## src/rtl/clb_param.sv

```systemverilog
// Parametrised configurable logic block: NUM_LUT slices of LUT_K-input LUTs with
// optional registered outputs, loaded at runtime through a serial config chain.
module clb_param #(
    parameter int  LUT_K      = 4,
    parameter int  NUM_LUT    = 2,
    localparam int TBL        = 2 ** LUT_K,
    localparam int SLICE_BITS = TBL + 4,
    localparam int CFG_BITS   = NUM_LUT * SLICE_BITS,
    localparam int CNT_W      = $clog2(CFG_BITS + 1)
) (
    input  logic                       K,
    input  logic                       RST,
    input  logic                       CFG_EN,
    input  logic                       CFG_IN,
    output logic                       CFG_OUT,
    output logic                       CFG_DONE,
    input  logic                       CE,
    input  logic                       SR,
    input  logic [NUM_LUT*LUT_K-1:0]   IN,
    output logic [NUM_LUT-1:0]         OUT,
    output logic [1:0]                 state_dbg
);

    typedef enum logic [1:0] {
        UNCFG = 2'd0,
        LOAD  = 2'd1,
        RUN   = 2'd2
    } state_t;

    localparam logic [CNT_W-1:0] CNT_LAST = CNT_W'(CFG_BITS - 1);
    localparam logic [CNT_W-1:0] CNT_ONE  = CNT_W'(1);

    state_t                state, state_nx;
    logic [CNT_W-1:0]      cnt;
    logic [CFG_BITS-1:0]   cfg, cfg_nx;
    logic                  cnt_last, load_init, run_active, slice_upd;
    logic                  done_r;

    // Config chain: every K edge with CFG_EN=1 shifts CFG_IN in at bit 0; the chain
    // has no backpressure, and CFG_EN=0 simply freezes it wherever it is.
    assign cfg_nx = {cfg[CFG_BITS-2:0], CFG_IN};

    always_ff @(posedge K or posedge RST) begin
        if (RST) state <= UNCFG;
        else     state <= state_nx;
    end

    always_comb begin
        state_nx = state;
        case (state)
            UNCFG:   if (CFG_EN) state_nx = LOAD;
            LOAD:    if (CFG_EN && (cnt == CNT_LAST)) state_nx = RUN;
            RUN:     if (CFG_EN) state_nx = LOAD;
            default: state_nx = UNCFG;
        endcase
    end

    always_comb begin
        cnt_last   = (state == LOAD) && (cnt == CNT_LAST);
        load_init  = CFG_EN && cnt_last;
        run_active = (state == RUN);
        slice_upd  = run_active && !CFG_EN;
    end

    always_ff @(posedge K or posedge RST) begin
        if (RST) begin
            cfg    <= '0;
            cnt    <= '0;
            done_r <= 1'b0;
        end else begin
            done_r <= (state_nx == RUN);
            if (CFG_EN) begin
                cfg <= cfg_nx;
                if (cnt_last)            cnt <= '0;
                else if (state == LOAD)  cnt <= cnt + CNT_ONE;
                else                     cnt <= CNT_ONE;
            end
        end
    end

    assign CFG_OUT   = cfg[CFG_BITS-1];
    assign CFG_DONE  = done_r;
    assign state_dbg = state;

    for (genvar s = 0; s < NUM_LUT; s++) begin : g_slice
        localparam int B = s * SLICE_BITS;

        logic [TBL-1:0]   tbl;
        logic             reg_sel, ce_en, fb, lut, q;
        logic [LUT_K-1:0] in_s, addr;

        assign tbl     = cfg[B +: TBL];
        assign reg_sel = cfg[B+TBL];
        assign ce_en   = cfg[B+TBL+2];
        assign fb      = cfg[B+TBL+3];
        assign in_s    = IN[s*LUT_K +: LUT_K];

        // Feedback replaces the LUT address MSB with the slice's own register.
        assign addr = {fb ? q : in_s[LUT_K-1], in_s[LUT_K-2:0]};
        assign lut  = tbl[addr];

        always_ff @(posedge K or posedge RST) begin
            if (RST) begin
                q <= 1'b0;
            end else if (load_init) begin
                q <= cfg_nx[B+TBL+1];
            end else if (slice_upd) begin
                if (SR)                q <= cfg[B+TBL+1];
                else if (!ce_en || CE) q <= lut;
            end
        end

        assign OUT[s] = run_active & (reg_sel ? q : lut);
    end

endmodule

```

## config.mk

```make
export PLATFORM = asap7
export DESIGN_NAME = clb_param
export DESIGN_NICKNAME = d
export VERILOG_FILES = /design/src/rtl/clb_param.sv
export SDC_FILE = /design/constraint.sdc
export NUM_CORES = 1
export LEC_CHECK = 0
export BUFFER_PORTS_ARGS = -buffer_cell BUFx2_ASAP7_75t_R
export CAP_MARGIN = 20
export CORE_ASPECT_RATIO = 1.4
export CORE_UTILIZATION = 54
export CORNER = BC
export CTS_CLUSTER_SIZE = 25
export DETAILED_ROUTE_END_ITERATION = 7
export PLACE_DENSITY = 0.8
export SLEW_MARGIN = 5
export SYNTH_ARGS = -nofsm -noshare
export SYNTH_HDL_FRONTEND = slang
export SYNTH_SLANG_ARGS = --single-unit
```

## constraint.sdc

```tcl
# times in ps, capacitances in fF
create_clock -name K -period 160 [get_ports K]
set_input_delay 24 -clock K [delete_from_list [all_inputs] [get_ports K]]
set_output_delay 24 -clock K [all_outputs]
set_load 2 [all_outputs]
```

## asap7_excerpts/config.mk

```make
# Excerpt of asap7/config.mk
# The design's config.mk overrides what is set with ?=.
export DONT_USE_CELLS          = *x1p*_ASAP7* *xp*_ASAP7*
export DONT_USE_CELLS          += SDF* ICG*
export MIN_ROUTING_LAYER       ?= M2
export MIN_CLK_ROUTING_LAYER   ?= M4
export MAX_ROUTING_LAYER       ?= M7
```

## asap7_excerpts/tech.lef

```lef
# Excerpt of asap7/lef/asap7_tech_1x_201209.lef
LAYER M2
  TYPE ROUTING ;
  DIRECTION HORIZONTAL ;
  WIDTH 0.018 ;
  PITCH 0.045 0.036 ;
END M2
LAYER M3
  TYPE ROUTING ;
  DIRECTION VERTICAL ;
  PITCH 0.036 ;
  WIDTH 0.018 ;
END M3
LAYER M4
  TYPE ROUTING ;
  DIRECTION HORIZONTAL ;
  PITCH 0.048 ;
  WIDTH 0.024 ;
END M4
LAYER M5
  TYPE ROUTING ;
  DIRECTION VERTICAL ;
  PITCH 0.048 ;
  WIDTH 0.024 ;
END M5
LAYER M6
  TYPE ROUTING ;
  DIRECTION HORIZONTAL ;
  PITCH 0.064 ;
  WIDTH 0.032 ;
END M6
LAYER M7
  TYPE ROUTING ;
  DIRECTION VERTICAL ;
  PITCH 0.064 ;
  WIDTH 0.032 ;
  TYPE ROUTING ;
  DIRECTION VERTICAL ;
END M7
# Excerpt of asap7/lef/asap7sc7p5t_28_R_1x_220121a.lef
SITE asap7sc7p5t
  CLASS CORE ;
  SIZE 0.054 BY 0.270 ;
END asap7sc7p5t
```

## asap7_excerpts/setRC.tcl

```tcl
# Excerpt of asap7/setRC.tcl
# kohm/um and fF/um, for estimates until the routed wires are extracted.
set_layer_rc -layer M2 -resistance 4.62311E-02 -capacitance 1.84542E-01
set_layer_rc -layer M3 -resistance 3.63251E-02 -capacitance 1.53955E-01
set_layer_rc -layer M4 -resistance 2.03083E-02 -capacitance 1.89434E-01
set_layer_rc -layer M5 -resistance 1.93005E-02 -capacitance 1.71593E-01
set_layer_rc -layer M6 -resistance 1.18619E-02 -capacitance 1.76146E-01
set_layer_rc -layer M7 -resistance 1.25311E-02 -capacitance 1.47030E-01
set_wire_rc -signal -resistance 3.23151E-02 -capacitance 1.73323E-01
set_wire_rc -clock -resistance 5.13971E-02 -capacitance 1.44549E-01
```

## asap7_excerpts/cells.lib

```liberty
/* An excerpt, not the whole library; the values are those that the flow read. Cells: for some kinds
   of gate, the type with the most total area after synthesis. Some cells of the worst setup path
   after synthesis are included. Some of that path's arcs have their delay table, with only the
   index points near the path's slews and loads. Units and nominal conditions, the same in each
   file, are given once. Everything else is left out. */
/* asap7/lib/NLDM/asap7sc7p5t_OA_RVT_FF_nldm_211120.lib.gz */
library (asap7sc7p5t_OA_RVT_FF_nldm_211120) {
  delay_model : table_lookup;
  capacitive_load_unit (1,ff);
  leakage_power_unit : "1pW";
  time_unit : "1ps";
  voltage_unit : "1V";
  input_threshold_pct_fall : 50;
  input_threshold_pct_rise : 50;
  nom_temperature : 0;
  nom_voltage : 0.77;
  output_threshold_pct_fall : 50;
  output_threshold_pct_rise : 50;
  slew_lower_threshold_pct_fall : 10;
  slew_lower_threshold_pct_rise : 10;
  slew_upper_threshold_pct_fall : 90;
  slew_upper_threshold_pct_rise : 90;
  operating_conditions (PVT_0P77V_0C) {
    process : 1;
    temperature : 0;
    voltage : 0.77;
  }
  lu_table_template (delay_template_7x7_x1) {
    variable_1 : input_net_transition;
    variable_2 : total_output_net_capacitance;
  }
  cell (OA21x2_ASAP7_75t_R) {
    area : 0.10206;
    leakage_power () {
      value : 118.393;
    }
    pin (Y) {
      direction : output;
      function : "(A1 * B) + (A2 * B)";
      max_capacitance : 92.16;
      timing () {
        related_pin : "A2";
        timing_sense : positive_unate;
        timing_type : combinational;
        cell_fall (delay_template_7x7_x1) {
          index_1 ("5, 10");
          index_2 ("1.44, 2.88");
          values ( \
            "16.8908, 19.3758", \
            "18.2879, 20.7219" \
          );
        }
      }
    }
    pin (A1) {
      direction : input;
      capacitance : 0.618357;
    }
    pin (A2) {
      direction : input;
      capacitance : 0.64849;
    }
    pin (B) {
      direction : input;
      capacitance : 0.636321;
    }
  }
}
/* asap7/lib/NLDM/asap7sc7p5t_SIMPLE_RVT_FF_nldm_211120.lib.gz */
library (asap7sc7p5t_SIMPLE_RVT_FF_nldm_250407) {
  lu_table_template (delay_template_7x7) {
    variable_1 : input_net_transition;
    variable_2 : total_output_net_capacitance;
  }
  cell (AND3x1_ASAP7_75t_R) {
    area : 0.08748;
    pin (Y) {
      direction : output;
      function : "(A * B * C)";
      max_capacitance : 46.08;
      timing () {
        related_pin : "B";
        timing_sense : positive_unate;
        timing_type : combinational;
        cell_fall (delay_template_7x7) {
          index_1 ("10, 20, 40");
          index_2 ("0.72, 1.44, 2.88");
          values ( \
            "12.4947, 14.4225, 17.9346", \
            "15.1641, 17.1399, 20.6945", \
            "18.8253, 20.8739, 24.4796" \
          );
        }
      }
    }
    pin (A) {
      direction : input;
      capacitance : 0.653322;
    }
    pin (B) {
      direction : input;
      capacitance : 0.612447;
    }
    pin (C) {
      direction : input;
      capacitance : 0.645417;
    }
  }
  cell (NAND2x1_ASAP7_75t_R) {
    area : 0.08748;
    cell_leakage_power : 73.0228;
    leakage_power () {
      value : 73.0228;
    }
    pin (Y) {
      direction : output;
      function : "(!A) + (!B)";
      max_capacitance : 46.08;
      timing () {
        related_pin : "A";
        timing_sense : negative_unate;
        timing_type : combinational;
        cell_fall (delay_template_7x7) {
          index_1 ("20, 40");
          index_2 ("0.72, 1.44");
          values ( \
            "7.63134, 9.55224", \
            "8.94421, 11.3913" \
          );
        }
      }
    }
    pin (A) {
      direction : input;
      capacitance : 1.07898;
    }
    pin (B) {
      direction : input;
      capacitance : 1.08055;
    }
  }
  cell (OR5x1_ASAP7_75t_R) {
    area : 0.11664;
    pin (Y) {
      direction : output;
      function : "(A) + (B) + (C) + (D) + (E)";
      max_capacitance : 46.08;
      timing () {
        related_pin : "E";
        timing_sense : positive_unate;
        timing_type : combinational;
        cell_fall (delay_template_7x7) {
          index_1 ("5, 10, 20");
          index_2 ("0.72, 1.44");
          values ( \
            "31.5083, 34.6834", \
            "32.3439, 35.5111", \
            "33.7983, 36.968" \
          );
        }
      }
    }
    pin (A) {
      direction : input;
      capacitance : 0.56734;
    }
    pin (B) {
      direction : input;
      capacitance : 0.522478;
    }
    pin (C) {
      direction : input;
      capacitance : 0.520474;
    }
    pin (D) {
      direction : input;
      capacitance : 0.52088;
    }
    pin (E) {
      direction : input;
      capacitance : 0.561649;
    }
  }
}
/* asap7/lib/NLDM/asap7sc7p5t_SEQ_RVT_FF_nldm_220123.lib */
library (asap7sc7p5t_SEQ_RVT_FF_nldm_220123) {
  lu_table_template (delay_template_7x7) {
    variable_1 : input_net_transition;
    variable_2 : total_output_net_capacitance;
  }
  cell (DFFASRHQNx1_ASAP7_75t_R) {
    area : 0.37908;
    leakage_power () {
      value : 190.671;
    }
    pin (QN) {
      direction : output;
      function : "IQN";
      max_capacitance : 46.08;
      timing () {
        related_pin : "CLK";
        timing_sense : non_unate;
        timing_type : rising_edge;
        cell_rise (delay_template_7x7) {
          index_1 ("5, 10");
          index_2 ("2.88, 5.76");
          values ( \
            "46.3054, 55.9834", \
            "47.8334, 57.5094" \
          );
        }
      }
    }
    pin (CLK) {
      direction : input;
      capacitance : 0.503152;
    }
    pin (D) {
      direction : input;
      capacitance : 0.623429;
    }
    pin (RESETN) {
      direction : input;
      capacitance : 0.802909;
    }
    pin (SETN) {
      direction : input;
      capacitance : 1.16446;
    }
    ff (IQN,IQNN) {
      clear : "!SETN";
      clocked_on : "CLK";
      next_state : "!D";
      preset : "!RESETN";
    }
  }
}
```

* Cells and area after synthesis, for the excerpt's cell types
** Cells by type
- DFFASRHQNx1 :: number 50, total area 18.954 um2
- NAND2x1 :: number 56, total area 4.899 um2
- OA21x2 :: number 47, total area 4.797 um2
- AND3x1 :: number 7, total area 0.612 um2
- OR5x1 :: number 4, total area 0.467 um2
- other types (22) :: number 115, total area 9.987 um2
- total :: number 279, total area 39.716 um2

* Worst setup path after synthesis, arc by arc
OpenSTA, ideal clock, no wires.
** Launch
- Kind :: flip-flop to output port
- Launch clock arrival :: 0.0 ps
** Arc by arc
- DFFASRHQNx1 :: arc CLK->QN, edges rise->rise, slew at the input 0.0 ps, load capacitance 3.24 fF, arc delay 46.0 ps
- NAND2x1 :: arc A->Y, edges rise->fall, slew at the input 29.5 ps, load capacitance 0.44 fF, arc delay 7.4 ps
- OA211x2 :: arc C->Y, edges fall->fall, slew at the input 7.8 ps, load capacitance 0.56 fF, arc delay 26.2 ps
- OR5x1 :: arc E->Y, edges fall->fall, slew at the input 9.0 ps, load capacitance 0.60 fF, arc delay 31.7 ps
- AND3x1 :: arc B->Y, edges fall->fall, slew at the input 10.8 ps, load capacitance 1.27 fF, arc delay 14.2 ps
- OA21x2 :: arc A2->Y, edges fall->fall, slew at the input 8.7 ps, load capacitance 2.00 fF, arc delay 18.9 ps
** At the end point
- Arrival time :: 144.3 ps
- Required time :: 136.0 ps
- Slack :: -8.3 ps

==> out/results.md <==
| Step | Metric | Reported |
|---|---|---|
| sta | Slew at the pin closest to its max-slew limit | 75.7 ps |
| clocking | Clock latency of the later-clocked register in the worst-skew pair | 43 ps |
| route | Post-DRT Antenna Nets | 0 |
| synthesis | Seq cells post-synth | 50 |
| global route | Number of global-route vias before repair | 2796 |
| floorplanning | Chip height | 12.1 um |
| run status | Outcome | finished with violations |
| placement | Setup Slack @ Placement | -35.5 ps |
| flow run | Number of max-cap violations | 0 |
| synthesis | Top cells by count, synth | NAND2x1_ASAP7_75t_R, DFFASRHQNx1_ASAP7_75t_R, OA21x2_ASAP7_75t_R |
| clocking | CTS buffer count | 5 |
| sta | Max_slew headroom | 0.763 |
| pwr | Share of power burned in registers | 0.411 |
| floorplanning | Number of I/O pins | 20 |
| critical path | CP Depth | 6 |
| sta | Fin crit share | 1.44 |
| global route | Total track usage | 0.0805 |
| final layout | Count of placed standard cells in the final layout, fillers left out | 472 |
| placement | Global placer's final weighted congestion | 0.537 |
| route | Number of remaining DRC errors | 0 |
| synthesis | Library cell occupying the most area in the post-synthesis netlist | DFFASRHQNx1_ASAP7_75t_R |
| pwr | Psw | 520 uW |
| sta | Final clock skew | 4.23 ps |
| synthesis | Synthesized area per cell | 0.142 um2 |
| synthesis | Top_reg_cell synth | DFFASRHQNx1_ASAP7_75t_R |
| min path | Classification of the worst-slack hold path | input port to flip-flop |
| final layout | Share of post-route cells with drive strength above 1 | 0.415 |
| sta | Setup repair after global routing missed its margin | true |
| route | Starting DRT DRC Count | 42 |
| critical path | Highest-delay cell along the critical path | DFFASRHQNx1_ASAP7_75t_R |
| pwr | Total power consumption of the routed design | 1570 uW |
| critical path | Largest fanout on the critical path | 2 |
| clocking | Clock tree from TritonCTS | done |
| critical path | Required time reported for the critical path endpoint | 136 ps |
| clocking | Largest buffer count on any clock path | 2 |
| floorplanning | Die Area | 112 um2 |
| pwr | Share of power burned in the clock network | 0.166 |
| synthesis | Synthesized cell area | 39.7 um2 |
| sta | Achievable clock frequency | 4.34 GHz |
| placement | DP Cell Count | 455 |
| sta | Minimum setup slack in the final design | -70.2 ps |
| sta | Tmin final | 230 ps |
| clocking | CTS H-tree depth | 2 |
| route | Via/cell ratio | 5.97 |
| critical path | Depth of the most critical reg-to-reg path | 4 |
| global route | Global-route wire length before repair | 1180 um |
| synthesis | Part of the Yosys area used for sequential elements | 0.477 |
| critical path | Critical path's top delay family | simple AND/OR/NAND/NOR gates |
| synthesis | Post-synthesis instance total | 279 |
| route | DR WL/cell | 1.49 um |
| synthesis | Most common cell in the synthesized netlist | NAND2x1_ASAP7_75t_R |
| critical path | Delay of the slowest critical-path stage | 51 ps |
| min path | Hold Crit Depth | 3 |
| floorplanning | Core region area | 71.7 um2 |
| floorplanning | Starting utilization of the core area | 0.554 |
| route | Drt total wl | 705 um |
| pwr | Design internal power | 1050 uW |
| placement | Dpl hpwl | 520 um |
| pwr | Combinational share of power | 0.423 |
| critical path | Cells along the critical path | NAND2x1 > OA211x2 > OR5x1 > AND3x1 > OA21x2 > BUFx3 |
| global route | GRT Residual Overflow | 0 |
| synthesis | Number of different library cells in the post-synthesis netlist | 27 |
| floorplanning | Total number of placement rows | 37 |
| pwr | Leakage power summed over all cells | 0.0278 uW |
| sta | Max-slew violation count | 0 |
| pwr | Worst vdd ir | 8640 uV |
| global route | Largest net degree at the start of global routing | 51 |
| pwr | Switching Share | 0.331 |
| pwr | Power density cells | 31400 mW/mm2 |
| route | Count of vias placed by the detailed router | 2817 |
| synthesis | Total of warnings raised by yosys | 1 |
| critical path | CP Capture Type | output pin |
| final layout | Antenna diode count | 0 |
| synthesis | Dominant cells by area after synthesis | DFFASRHQNx1_ASAP7_75t_R, NAND2x1_ASAP7_75t_R, OA21x2_ASAP7_75t_R |
| critical path | Combined buffer and inverter count along the critical path | 1 |
| synthesis | Yosys top cell area share | 0.477 |
| sta | Number of hold-slack violations in the final timing report | 0 |
| floorplanning | Die Wd | 9.25 um |
| clocking | Clock sink count | 50 |
| clocking | Clock Pin Slew Worst Setup and Hold Paths | 33 ps |
| synthesis | Asr flop ratio synth | 1.00 |
| placement | Number of buffers inserted by port buffering | 19 |
| route | Iteration count of the initial detailed-routing pass | 2 |
| sta | Finish-stage setup viols | 5 |
| final layout | Count of nets after finishing | 411 |
| critical path | Critical path startpoint category | flip-flop |
| final layout | Layout area overhead | 26.1% |
| critical path | Arrival time worst endpoint | 206 ps |
| clocking | Root Driver | BUFx2_ASAP7_75t_R |
| critical path | Crit Path Class | flip-flop to output pin |
| run status | Violations in the final reports | setup timing |
cell usage in the layout, fill, tap and decap left out, drive strengths merged, types with 2 or more instances in the layout:
cell / instances
BUF: 83
AND2: 3
OA33: 2
AND4: 2
OR4: 7
OR5: 4
OA211: 21
NOR2: 2
TIEHI: 50
INV: 42
OAI21: 4
AND3: 7
XNOR2: 2
OA21: 47
OR3: 5
NAND2: 58
DFFASRHQN: 50
AO21: 3
AO32: 2
cell families after synthesis:
group           synth area share
simple gates               0.205
compound gates             0.224
buf+inv                   0.0844
flops                      0.477
xor+xnor                 0.00808
other cells              0.00110
per-stage QoR:
step                      area (um2)  hold WS, ps  TNS, ps   util
after floorplan                 42.1         28.9    -12.2      -
after global placement          48.2         40.8    -76.0  0.672
after detailed placement        48.2         41.1    -79.7  0.672
after CTS                       49.9         3.67     -158  0.696
after global routing            50.1         2.64     -191  0.698
final                           50.1         4.38     -159  0.698
tightest hold or removal path, stage by stage:
cell                delay, ps
BUFx2_ASAP7_75t_R          10
BUFx2_ASAP7_75t_R          12
OA21x2_ASAP7_75t_R         16
state kept, by name (all words and copies together) (netlist names):
register   count
state_dbg      1
CFG_DONE       1
cnt            6
cfg           40
g_slice.q      2
area by class of cell:
class / count / area (um2)
clock buffer: 7 / 0.714
sequential: 50 / 19.0
inverter: 41 / 1.85
tap: 74 / 2.16
tie: 50 / 2.19
timing repair buffer: 76 / 6.68
multi-input combinational: 173 / 17.4
fill: 380 / 21.7
clock inverter: 1 / 0.102
final timing paths:
kind,from,to,slack [ps]
worst max-delay path,cfg[27],OUT[1],-70
worst min-delay path,CFG_IN,cfg[0],4
max in group asynchronous,RST,cfg[16],124
min in group asynchronous,RST,cfg[27],7
worst min register to register,cfg[17],cfg[18],45
worst max register to register,cnt[0],cnt[5],-12
routing by layer:
metal	vias up	global-route usage	wire, um
M1	1123	-	-
M2	1568	0.153	246
M3	104	0.191	394
M4	22	0.0202	43
M5	0	0.0248	20
M6	0	0	0
M7	-	0	0
timing repair:
| item | 4_1_cts | 5_1_grt |
|---|---|---|
| setup endpoints to repair | 8 | 7 |
| gates resized for setup | 7 | 3 |
| pin swaps | 7 | 0 |
| setup buffers | 6 | 1 |
| endpoints found under the hold margin | 8 | 0 |
| hold buffers | 2 | 0 |
power groups by stage:
| stage | Sequential [uW] | Clock (uW) | Combinational [uW] |
|---|---|---|---|
| finish | 646 | 260 | 665 |
| global route | 653 | 272 | 693 |
| CTS | 646 | 263 | 651 |
| detailed placement | 663 | 0 | 590 |
| global placement | 662 | 0 | 581 |
| floorplan | 669 | 0 | 420 |
Power figures use the tool's default switching activity.
